[src/rtl/mat_vect_requant_collect_pkg.sv]
// Shared constants and types for the requantizing vector collector.
// The parameter-dependent widths are derived through the helper functions below.
package mat_vect_requant_collect_pkg;

  localparam int DEF_N  = 2;
  localparam int DEF_DW = 8;

  // Vector buffer occupancy: none, one or both banks hold a complete vector.
  typedef enum logic [1:0] {
    OCC_EMPTY = 2'd0,
    OCC_ONE   = 2'd1,
    OCC_FULL  = 2'd2
  } occ_t;

  function automatic int req_width(input int aw);
    return aw + 1;
  endfunction

  function automatic int sat_max(input int dw);
    return (1 << dw) - 1;
  endfunction

endpackage

[src/rtl/mat_vect_requant_collect_requant.sv]
// Combinational requantizer: round-half-up, right shift, unsigned saturation to DW bits.
module mat_vect_requant
  import mat_vect_requant_collect_pkg::*;
#(
  parameter int AW    = 17,
  parameter int DW    = 8,
  parameter int SHIFT = 8
) (
  input  logic [AW-1:0] din,
  output logic [DW-1:0] dout,
  output logic          sat
);

  localparam int RW  = req_width(AW);
  localparam int RSH = (SHIFT > 0) ? SHIFT - 1 : 0;
  // The extra bit keeps the rounding carry of an all-ones word.
  localparam logic [RW-1:0] RND     = (SHIFT > 0) ? (RW'(1) << RSH) : {RW{1'b0}};
  localparam logic [RW-1:0] SAT_MAX = RW'(sat_max(DW));

  logic [RW-1:0] r_s;
  logic [RW-1:0] q_s;

  // Round, shift, then clamp to the output range.
  always_comb begin
    r_s = {1'b0, din} + RND;
    q_s = r_s >> SHIFT;
    if (q_s > SAT_MAX) begin
      dout = SAT_MAX[DW-1:0];
      sat  = 1'b1;
    end else begin
      dout = q_s[DW-1:0];
      sat  = 1'b0;
    end
  end

endmodule

[src/rtl/mat_vect_requant_collect.sv]
// Collects requantized dot-product rows into a ping-pong vector buffer and
// presents each complete vector in parallel to the next layer.
module mat_vect_requant_collect
  import mat_vect_requant_collect_pkg::*;
#(
  parameter int N     = DEF_N,
  parameter int DW    = DEF_DW,
  parameter int AW    = 2*DW + $clog2(N),
  parameter int SHIFT = DW
) (
  input  logic          aclk,
  input  logic          areset,
  input  logic [AW-1:0] s_axis_tdata,
  input  logic          s_axis_tvalid,
  input  logic          s_axis_tlast,
  output logic          s_axis_tready,
  output logic [DW-1:0] out_vect [0:N-1],
  output logic          out_valid,
  input  logic          out_ready,
  output logic          err_len,
  output logic          sat_flag,
  input  logic          err_clr
);

  localparam int IW = $clog2(N);
  localparam logic [IW-1:0] LAST_IDX = IW'(N-1);

  logic [DW-1:0] bank_q [0:1][0:N-1];
  logic [DW-1:0] bank_d [0:1][0:N-1];
  logic          wr_bank_q, wr_bank_d;
  logic          rd_bank_q, rd_bank_d;
  occ_t          occ_q, occ_d;
  logic [IW-1:0] idx_q, idx_d;
  logic          err_len_q, err_len_d;
  logic          sat_flag_q, sat_flag_d;
  logic          tready_q, tready_d;

  logic [DW-1:0] elem_s;
  logic          elem_sat_s;
  logic          accept_s;
  logic          rel_s;
  logic          complete_s;
  logic          len_err_s;

  mat_vect_requant #(
    .AW    (AW),
    .DW    (DW),
    .SHIFT (SHIFT)
  ) u_requant (
    .din  (s_axis_tdata),
    .dout (elem_s),
    .sat  (elem_sat_s)
  );

  assign accept_s      = s_axis_tvalid && tready_q;
  assign rel_s         = out_valid && out_ready;
  assign s_axis_tready = tready_q;
  assign out_valid     = (occ_q != OCC_EMPTY);
  assign err_len       = err_len_q;
  assign sat_flag      = sat_flag_q;

  // Present the read bank.
  always_comb begin
    for (int i = 0; i < N; i++) begin
      out_vect[i] = bank_q[rd_bank_q][i];
    end
  end

  // Next-state: bank writes/clears, pointers, occupancy and sticky flags.
  always_comb begin
    bank_d     = bank_q;
    wr_bank_d  = wr_bank_q;
    rd_bank_d  = rd_bank_q;
    idx_d      = idx_q;
    occ_d      = occ_q;
    complete_s = 1'b0;
    len_err_s  = 1'b0;

    // A released bank is zeroed so a later short vector reads back zeros.
    if (rel_s) begin
      for (int i = 0; i < N; i++) begin
        bank_d[rd_bank_q][i] = {DW{1'b0}};
      end
      rd_bank_d = ~rd_bank_q;
    end else begin
      rd_bank_d = rd_bank_q;
    end

    if (accept_s) begin
      bank_d[wr_bank_q][idx_q] = elem_s;
      len_err_s = (s_axis_tlast != (idx_q == LAST_IDX));
      if (s_axis_tlast || (idx_q == LAST_IDX)) begin
        complete_s = 1'b1;
        idx_d      = {IW{1'b0}};
        wr_bank_d  = ~wr_bank_q;
      end else begin
        idx_d = idx_q + IW'(1);
      end
    end else begin
      idx_d = idx_q;
    end

    case ({complete_s, rel_s})
      2'b10:   occ_d = (occ_q == OCC_EMPTY) ? OCC_ONE : OCC_FULL;
      2'b01:   occ_d = (occ_q == OCC_FULL) ? OCC_ONE : OCC_EMPTY;
      default: occ_d = occ_q;
    endcase

    // A new error event outranks a simultaneous clear.
    if (len_err_s) begin
      err_len_d = 1'b1;
    end else if (err_clr) begin
      err_len_d = 1'b0;
    end else begin
      err_len_d = err_len_q;
    end

    if (accept_s && elem_sat_s) begin
      sat_flag_d = 1'b1;
    end else if (err_clr) begin
      sat_flag_d = 1'b0;
    end else begin
      sat_flag_d = sat_flag_q;
    end

    tready_d = (occ_d != OCC_FULL);
  end

  // State register with synchronous reset.
  always_ff @(posedge aclk) begin
    if (areset) begin
      for (int b = 0; b < 2; b++) begin
        for (int i = 0; i < N; i++) begin
          bank_q[b][i] <= {DW{1'b0}};
        end
      end
      wr_bank_q  <= 1'b0;
      rd_bank_q  <= 1'b0;
      idx_q      <= {IW{1'b0}};
      occ_q      <= OCC_EMPTY;
      err_len_q  <= 1'b0;
      sat_flag_q <= 1'b0;
      tready_q   <= 1'b0;
    end else begin
      bank_q     <= bank_d;
      wr_bank_q  <= wr_bank_d;
      rd_bank_q  <= rd_bank_d;
      idx_q      <= idx_d;
      occ_q      <= occ_d;
      err_len_q  <= err_len_d;
      sat_flag_q <= sat_flag_d;
      tready_q   <= tready_d;
    end
  end

endmodule

[config.mk]
export PLATFORM = asap7
export DESIGN_NAME = mat_vect_requant_collect
export DESIGN_NICKNAME = d
export VERILOG_FILES = /design/src/rtl/mat_vect_requant_collect_pkg.sv /design/src/rtl/mat_vect_requant_collect_requant.sv /design/src/rtl/mat_vect_requant_collect.sv
export SDC_FILE = /design/constraint.sdc
export NUM_CORES = 1
export LEC_CHECK = 0
export BUFFER_PORTS_ARGS = -buffer_cell BUFx2_ASAP7_75t_R
export CORE_UTILIZATION = 50
export CORNER = BC
export CTS_CLUSTER_SIZE = 20
export DETAILED_ROUTE_END_ITERATION = 10
export GPL_TIMING_DRIVEN = 0
export PLACE_DENSITY = 0.74
export SLEW_MARGIN = 20
export SYNTH_ARGS = -nofsm -noshare
export SYNTH_HDL_FRONTEND = slang
export SYNTH_SLANG_ARGS = --single-unit
[constraint.sdc]
# times in ps, capacitances in fF
create_clock -name aclk -period 173 [get_ports aclk]
set_input_delay 17.3 -clock aclk [delete_from_list [all_inputs] [get_ports aclk]]
set_output_delay 17.3 -clock aclk [all_outputs]
set_load 2 [all_outputs]
==> impl_results.md, run 1 <==
- F_max: 5.79 GHz
- Initial Util: 52.5%
- XOR/XNOR share of the synthesized area: 2.22%
- Ys async rst share: 0%
- Tot GR Track Use: 7.38%
- Antenna diodes: 0
- End of the worst hold path: occ_q[1]
- Initial drt markers: 20
- Yosys top cell area share: 40.3%
- Reg2reg path depth: 7
- Post-synthesis adder-cell area fraction: 0%
- Port-buffer cells: 35
- Gr ovfl total: 0
- Via density per instance: 6.65
- Clk root buf: BUFx2
- Pwr Density: 20300 nW/um2
- Compound-Gate Fraction of Synth Area: 31.1%
- Simple-Gate Fraction of Synth Area: 21.5%
- Htree depth: 2
- DR pass1 iterations: 2
- Max Root-Sink Buffers: 2
- M2 WL: 213 um
- Top post-synthesis cells by area: DFFHQNx1 40%, AOI21x1 12%, OAI22x1 11%, AND2x2 7.3%, OA21x2 3.5%
- Top Family by Delay on Critical Path: buffers and inverters
- Max Slew Vio Count: 0
- Worst Hold Class: in2reg
- Fin nets: 278
- #FFs+latches synth: 40
- Run status: completed
- Fin crit period: 173 ps
- Top post-synthesis cells by count: 40 x DFFHQNx1, 29 x AOI21x1, 24 x AND2x2
- Hold violation total from the final report: 0
- Post-route cell area: 35.3 um2
- DRC Markers: 0
- Register area share after synthesis: 40.3%
- Distinct cells, synth: 28
- Crit Reg-Reg Endpoint: bank_q[2]
- Crit end category: primary output
- Most common cell in the netlist: DFFHQNx1
- Leakage: 23.2 nW
- Most used cell along the critical path: BUFx6f
- M3 wire length: 244 um
- Worst Path Arrival: 156 ps
- Die height: 9.61 um
- DIE AREA: 92.3 um2
- Clock sink count: 40
- YS warnings: 1
- Register-to-register setup slack: 0.9 ps
- HP Start: out_ready
- Number of global-route vias before repair: 1933
- Area growth syn-to-layout: 21.9%
- Final Cycle Share: 99.9%
- Share of cells above drive strength 1: 43.9%
- DR vias: 2054
- Clock transition at path regs: 26 ps
- Core box area: 55.1 um2
- Post-Syn Nets: 229
- Syn Inst Count: 206
- Yosys top cell by area: DFFHQNx1
- Routed WL: 518 um
- Synth Flop Type: DFFHQNx1
- Critical path's largest stage delay: 41 ps
- I/O pins: 43
- DP HPWL: 391 um
- Worst-path maximum fanout: 7
- Bufs and invs on worst path: 3
- Synthesized cell area: 28.9 um2
- Worst slew margin relative to its limit: 79.5%
- Crit-path cells: BUFx6f -> BUFx6f -> AND2x2 -> AOI21x1 -> BUFx3
- RePlAce Congestion: 0.530
- Fin Setup TNS: 0 ps
- Antenna-violating nets left: 0
- Worst VDD drop: 5.37 mV
- Cells on Worst Hold Path: 3
- Startpoint Class: flop
- CTS tree: built
- Placed instance area: 33.1 um2
- Least-Margin Pin Slew: 65.6 ps
- Clock Skew: 3.72 ps
- WP data required: 156 ps
- FF-to-FF Start: rd_bank_q
- Largest family of logic cells by synthesized area: compound AO/OA/AOI/OAI gates
- Clock buffer count from CTS: 5
- Final setup fails: 0
- Avg Inst Size Synth: 0.140 um2
- First-pass GRT wire length: 853 um
- Routed wire length per instance: 1.68 um
- Max-cap violations: 0
- Die Wd: 9.61 um
- Crit path max-delay cell type: DFFHQNx1
- Cell Rows: 27
- M4 WL: 42 um
- RSZ-0062 raised after global routing: true
- Largest net degree at the start of global routing: 12
- Crit path kind: reg2out
- Clock network latency to the later pin of the worst-skew pair: 39 ps
[placed cells by master, fill, tap and decap left out, types with 4 or more instances in the layout]
master | synthesis | routed
BUFx2 | 6 | 30
DFFHQNx1 | 40 | 39
XNOR2x2 | 4 | 4
INVx1 | 12 | 12
OAI22x1 | 22 | 22
NAND2x1 | 9 | 8
AO21x1 | 4 | 4
NOR2x1 | 5 | 5
BUFx6f | 1 | 4
AND4x1 | 4 | 4
OR3x1 | 11 | 11
AND2x2 | 24 | 23
BUFx3 | 2 | 21
OA21x2 | 10 | 10
AOI21x1 | 29 | 29
[report_power, final]
group          switching (mW)  internal, mW  total, mW
clock network           0.110        0.0854      0.196
registers             0.00912         0.363      0.372
logic                  0.0761        0.0729      0.149
[tightest hold or removal path, cell delays in order]
cell and delay, ps:
BUFx2 16, OR3x1 16, AOI21x1 7
[metrics by stage]
step,total power [mW],hold slack [ps],util (%),cells,worst slack (ps)
after CTS,0.709,2.75,62.5,305,-0.853
final,0.717,3.56,64.0,309,0.166
after global placement,0.521,34.4,60.0,295,-2.81
after floorplan,0.484,23.8,-,206,4.65
after detailed placement,0.522,34.5,60.0,295,-1.78
after global routing,0.733,2.73,64.0,309,-5.42
[per-layer routing]
layer / vias to the layer above / global-route usage, % / share of wire, %
M7: - / 0 / 0
M3: 92 / 14.2 / 47
M4: 23 / 2.74 / 8.1
M5: 0 / 2.72 / 3.5
M6: 0 / 0 / 0
M1: 825 / - / -
M2: 1114 / 16.4 / 41
[state kept, by name, indices dropped and copies added (netlist names)]
signal / cells
bank_q: 32
err_len: 1
idx_q: 1
occ_q: 2
rd_bank_q: 1
s_axis_tready: 1
sat_flag: 1
wr_bank_q: 1
[layout make-up]
| class | count | area [um2] |
|---|---|---|
| multi-input combinational | 143 | 16.0 |
| tap | 54 | 1.57 |
| fill | 315 | 19.8 |
| buffer | 9 | 1.22 |
| clock buffer | 7 | 0.671 |
| timing repair buffer | 42 | 3.47 |
| inverter | 14 | 0.685 |
| sequential | 40 | 11.7 |
[repair_timing]
action	4_1_cts	5_1_grt
gates cloned	0	1
endpoints found under the hold margin	2	0
resized for setup	15	20
hold buffers	1	0
setup buffers	2	3
endpoints found under the setup margin	25	37
[worst max path at each step]
| stage | from | end | cells after the start | slack (ps) |
|---|---|---|---|---|
| 2_1_floorplan | occ_q[0] | bank_q[0] | 6 | 5 |
| 3_3_place_gp | s_axis_tready | bank_q[13] | 6 | -3 |
| 3_5_place_dp | rd_bank_q | bank_q[2] | 7 | -2 |
| 4_1_cts | rd_bank_q | out_vect[7] | 5 | -0.9 |
| 5_1_grt | rd_bank_q | out_vect[9] | 5 | -5 |
| 6_report | rd_bank_q | out_vect[5] | 5 | 0.2 |
[kinds of logic after synthesis]
kind of cell | after synthesis
AOI/OAI and AO/OA | 73
xor gates and xnor gates | 4
buffers and inverters | 23
DFF | 40
and+or+nand+nor | 66
Note: power is estimated with default switching activity, not from simulation.
==> run 2, diff against run 1 <==
CTS_BUF_LIST = BUFx4_ASAP7_75t_R BUFx8_ASAP7_75t_R   (was not set)
==> impl_results.md, run 2 (same netlist as run 1, synthesis figures left out) <==
- Run status: finished, violations left
- Failing checks: setup timing
- DR vias: 2045
- Routed WL: 524 um
- Cell Rows: 27
- Register-to-register setup slack: 3 ps
- DRC Markers: 0
- First-pass GRT wire length: 849 um
- WP data required: 156 ps
- Final setup fails: 2
- Tot GR Track Use: 7.38%
- M2 WL: 214 um
- Largest net degree at the start of global routing: 12
- Worst Path Arrival: 156 ps
- Port-buffer cells: 35
- Worst Setup SP: rd_bank_q
- Max Slew Vio Count: 0
- Fin nets: 277
- Clock buffer count from CTS: 5
- Pwr Density: 20400 nW/um2
- Startpoint Class: flop
- Leading cell type in the layout, fill and taps excluded: DFFHQNx1
- Pre-CTS setup slack: -1.78 ps
- Routed wire length per instance: 1.70 um
- Clk root buf: BUFx4
- Critical path's largest stage delay: 40 ps
- Clock network latency to the later pin of the worst-skew pair: 41 ps
- Clock transition at path regs: 17 ps
- Clock sink count: 40
- CTS tree: built
- Fillers: 322
- Crit path max-delay cell type: DFFHQNx1
- Crit path kind: reg2out
- Fin cells: 308
- Setup ws final: -0.748 ps
- Most frequent cells in the layout: 39 x DFFHQNx1, 29 x AOI21x1, 27 x BUFx2
- FF-to-FF Start: rd_bank_q
- Clock Skew: 2.62 ps
- HP Start: out_ready
- Hold violation total from the final report: 0
- DP HPWL: 391 um
- Final Cycle Share: 100%
- Die Wd: 9.61 um
- Bufs and invs on worst path: 4
- RSZ-0062 raised after global routing: true
- Initial drt markers: 20
- DR pass1 iterations: 2
- Antenna-violating nets left: 0
- Placed instance area: 33.1 um2
- Number of global-route vias before repair: 1929
- Largest regs: bank_q (32), occ_q (2)
- Worst Hold Class: in2reg
- Max-cap violations: 0
- Placed instance count: 295
- Flip-flop count of the largest register after layout: 32
- Worst VDD drop: 6.54 mV
- Top Family by Delay on Critical Path: buffers and inverters
- Die height: 9.61 um
- Via density per instance: 6.64
- F_max: 5.76 GHz
- RePlAce Congestion: 0.530
- Worst-path maximum fanout: 9
- M3 wire length: 250 um
- Max Root-Sink Buffers: 2
- Crit-path cells: BUFx6f -> INVx5 -> BUFx6f -> AOI21x1 -> BUFx3
- Share of cells above drive strength 1: 43.7%
- Util after Layout: 63.7%
- Crit end category: primary output
- Htree depth: 2
- Worst slew margin relative to its limit: 79.6%
- Antenna diodes: 0
- Most used cell along the critical path: BUFx6f
- Biggest register: bank_q
- Post-route cell area: 35.1 um2
- Initial Util: 52.5%
- Area growth syn-to-layout: 21.3%
- Fin Setup TNS: -0.942 ps
- Fin crit period: 174 ps
- DIE AREA: 92.3 um2
- M4 WL: 40 um
- Core box area: 55.1 um2
- Least-Margin Pin Slew: 65.2 ps
- Gr ovfl total: 0
- I/O pins: 43
- Leakage: 22.9 nW
[run 2: layout make-up]
| type | count | area [um2] | share of cell area [%] |
|---|---|---|---|
| Multi-Input combinational cell | 143 | 15.9 | 45.4 |
| Clock inverter | 1 | 0.0583 | 0.166 |
| Buffer | 9 | 1.20 | 3.41 |
| Timing Repair Buffer | 41 | 3.37 | 9.60 |
| Sequential cell | 40 | 11.7 | 33.3 |
| Clock buffer | 6 | 0.612 | 1.74 |
| Tap cell | 54 | 1.57 | 4.49 |
| Inverter | 14 | 0.685 | 1.95 |
[run 2: worst register-to-register path, stage delays in order, from the launching register on]
cell and delay, ps:
DFFHQNx1 40, BUFx6f 18, INVx5 12, AND3x2 20, OR2x6 23, OR2x2 19, BUFx6f 16, OAI22x1 12
[run 2: final timing paths]
| check | end | cells after the start |
|---|---|---|
| setup / recovery | out_vect[4] | 5 |
| hold / removal | occ_q[1] | 3 |
| setup reg to reg | bank_q[2] | 7 |
| hold reg to reg | bank_q[16] | 1 |
[run 2: per-layer routing]
layer,part of all wire (%),track usage [%],up-vias
M5,3.4,2.86,0
M7,0,0,-
M1,-,-,823
M4,7.6,2.74,22
M6,0,0,0
M3,48,14.1,80
M2,41,16.3,1120
[run 2: per-stage QoR]
step	hold slack [ps]	power [mW]
floorplan	23.8	0.484
global placement	34.4	0.521
detailed placement	34.5	0.522
CTS	1.33	0.710
global route	2.01	0.731
finish	2.24	0.715
[run 2: where the power goes]
group,switching (mW),internal [mW]
registers,0.00916,0.364
clock network,0.110,0.0850
logic,0.0757,0.0707
[run 2: timing repair]
action,4_1_cts,5_1_grt
hold buffers,1,0
endpoints found under the hold margin,2,0
endpoints found under the setup margin,24,28
setup buffers,2,2
gates resized for setup,15,16
cloned,0,1
==> run 3, diff against run 2 <==
SYNTH_HIERARCHICAL = 1   (was not set)
SYNTH_MINIMUM_KEEP_SIZE = 0   (was not set)
clock period = 190 ps   (was 173 ps; I/O delays follow)
==> impl_results.md, run 3 <==
- Run status: completed
- Top Family by Delay on Critical Path: buffers and inverters
- Number of global-route vias before repair: 1865
- Core box area: 55.1 um2
- Crit Reg-Reg Endpoint: bank_q[17]
- Fin nets: 293
- Flip-flop count of the largest register after layout: 32
- Die Wd: 9.60 um
- Max Root-Sink Buffers: 2
- Hold violation total from the final report: 0
- Largest regs: bank_q (32), occ_q (2)
- Die height: 9.60 um
- Max Slew Vio Count: 0
- Yosys top cell area share: 40.4%
- Worst Path Arrival: 166 ps
- Worst slew margin relative to its limit: 86.4%
- Max-cap violations: 0
- Cell Rows: 27
- Port-buffer cells: 34
- DP HPWL: 390 um
- Cells on Worst Hold Path: 3
- Fin crit period: 185 ps
- Crit-path cells: BUFx3 -> BUFx4f -> NAND2x1 -> OA21x2 -> BUFx2
- WHS: 6.25 ps
- Placed instance area: 32.9 um2
- HP Start: out_ready
- DIE AREA: 92.1 um2
- Worst-path maximum fanout: 10
- Routed wire length per instance: 1.65 um
- Crit path kind: reg2out
- Post-route cell area: 34.1 um2
- Routed WL: 537 um
- Htree depth: 2
- Antenna diodes: 0
- Initial Util: 52.4%
- Initial drt markers: 27
- Clock network latency to the later pin of the worst-skew pair: 42 ps
- Largest net degree at the start of global routing: 13
- Clock sink count: 40
- F_max: 5.40 GHz
- Pwr Density: 19500 nW/um2
- Top post-synthesis cells by count: 46 x INVx1, 40 x DFFHQNx1, 25 x AO32x1
- Leakage: 22.0 nW
- Reg2reg path depth: 4
- Worst Hold Class: in2reg
- FF-to-FF Start: idx_q
- RePlAce Congestion: 0.512
- Crit path max-delay cell type: DFFHQNx1
- Startpoint Class: flop
- First-pass GRT wire length: 867 um
- Share of cells above drive strength 1: 44.6%
- Register-to-register setup slack: 35 ps
- Setup ws final: 4.90 ps
- WP data required: 171 ps
- Syn Inst Count: 225
- Most frequent cells in the layout: 46 x INVx1, 43 x BUFx2, 40 x DFFHQNx1
- CTS tree: built
- Clk root buf: BUFx4
- I/O pins: 43
- Final setup fails: 0
- Post-Syn Nets: 248
- Distinct cells, synth: 28
- #FFs+latches synth: 40
- Synth Flop Type: DFFHQNx1
- Area growth syn-to-layout: 18.1%
- Yosys top cell by area: DFFHQNx1
- Via density per instance: 6.42
- DR vias: 2087
- Worst VDD drop: 4.02 mV
- End of the worst hold path: occ_q[1]
- Clock Skew: 2.11 ps
- Gr ovfl total: 0
- Util after Layout: 61.9%
- Tot GR Track Use: 7.64%
- Synthesized cell area: 28.9 um2
- Ys async rst share: 0%
- Pre-CTS setup slack: 19.1 ps
- Top post-synthesis cells by area: DFFHQNx1 40%, AO32x1 10%, INVx1 7.0%, OA21x2 6.7%, NAND2x1 5.2%
- Leading cell type in the layout, fill and taps excluded: INVx1
- YS warnings: 33
- Avg Inst Size Synth: 0.128 um2
- Least-Margin Pin Slew: 43.4 ps
- Crit end category: primary output
- Power Total: 0.663 mW
- DRC Markers: 0
- Biggest register: bank_q
- Antenna-violating nets left: 0
- Postcts setup bufs: 0
- Bufs and invs on worst path: 3
- DR pass1 iterations: 3
- Final Cycle Share: 97.4%
- Register area share after synthesis: 40.4%
- Clock buffer count from CTS: 5
- Critical path's largest stage delay: 36 ps
- Most common cell in the netlist: INVx1
- RSZ-0062 raised after global routing: false
- Clock transition at path regs: 17 ps
-- run 3: cell types whose count changed in the layout (fill, tap and decap cells not counted), moves of 8 or more --
cell	change
AO32x1	+24
AO32x2	+8
BUFx3	-15
OAI22x1	-22
NAND2x1	+9
BUFx2	+16
INVx1	+34
OA21x2	+9
OR3x1	-9
AOI21x1	-23
AND2x2	-12
-- run 3: layout make-up --
cell class,instances,area [um2]
Tap cell,54,1.57
Clock inverter,2,0.131
Clock buffer,6,0.612
Fill cell,308,21.0
Multi-Input combinational cell,128,14.4
Buffer,9,0.802
Timing Repair Buffer,38,2.77
Inverter,48,2.16
Sequential cell,40,11.7
-- run 3: stage by stage --
step	instances	TNS (ps)
6_report	325	0
5_1_grt	325	0
4_1_cts	325	-0.283
3_5_place_dp	313	0
3_3_place_gp	313	0
2_1_floorplan	225	0
-- run 3: what timing repair did --
item / CTS / global route
hold buffers: 4 / 0
setup endpoints to repair: 14 / 14
hold endpoints to repair: 2 / 0
gates resized for setup: 4 / 3
-- run 3: worst min-delay path, cell delays in order --
cell and delay, ps:
BUFx2 17, OR3x1 16, AOI21x1 7
-- run 3: worst max path at each step --
| stage | slack (ps) | to | start | cells after the start |
|---|---|---|---|---|
| global route | 1 | out_vect[1] | rd_bank_q | 5 |
| global placement | 20 | bank_q[28] | s_axis_tdata[8] | 6 |
| floorplan | 41 | bank_q[24] | occ_q[0] | 4 |
| CTS | -0.3 | out_vect[13] | rd_bank_q | 5 |
| finish | 5 | out_vect[13] | rd_bank_q | 5 |
| detailed placement | 19 | bank_q[28] | s_axis_tdata[8] | 6 |
-- run 3: cells by family (layout without fill, tap and decap cells) --
family | Yosys count | after routing | share of synthesized area (%)
compound gates | 71 | 71 | 28.2
xor+xnor | 4 | 4 | 2.22
buf+inv | 57 | 103 | 9.75
flops | 40 | 40 | 40.4
simple gates | 53 | 53 | 19.4
-- run 3: routing by layer --
layer,global-route usage [%],wire length (um),up-vias
M1,-,-,869
M2,16.8,204,1079
M3,14.4,250,112
M4,2.83,57,27
M5,3.38,25,0
M6,0,0,0
M7,0,0,-
-- run 3: power breakdown --
group / switching [mW] / total, mW / leakage (nW) / internal (mW)
sequential: 0.00831 / 0.341 / 6.56 / 0.333
combinational: 0.0667 / 0.136 / 14.9 / 0.0691
clock: 0.107 / 0.187 / 0.538 / 0.0801
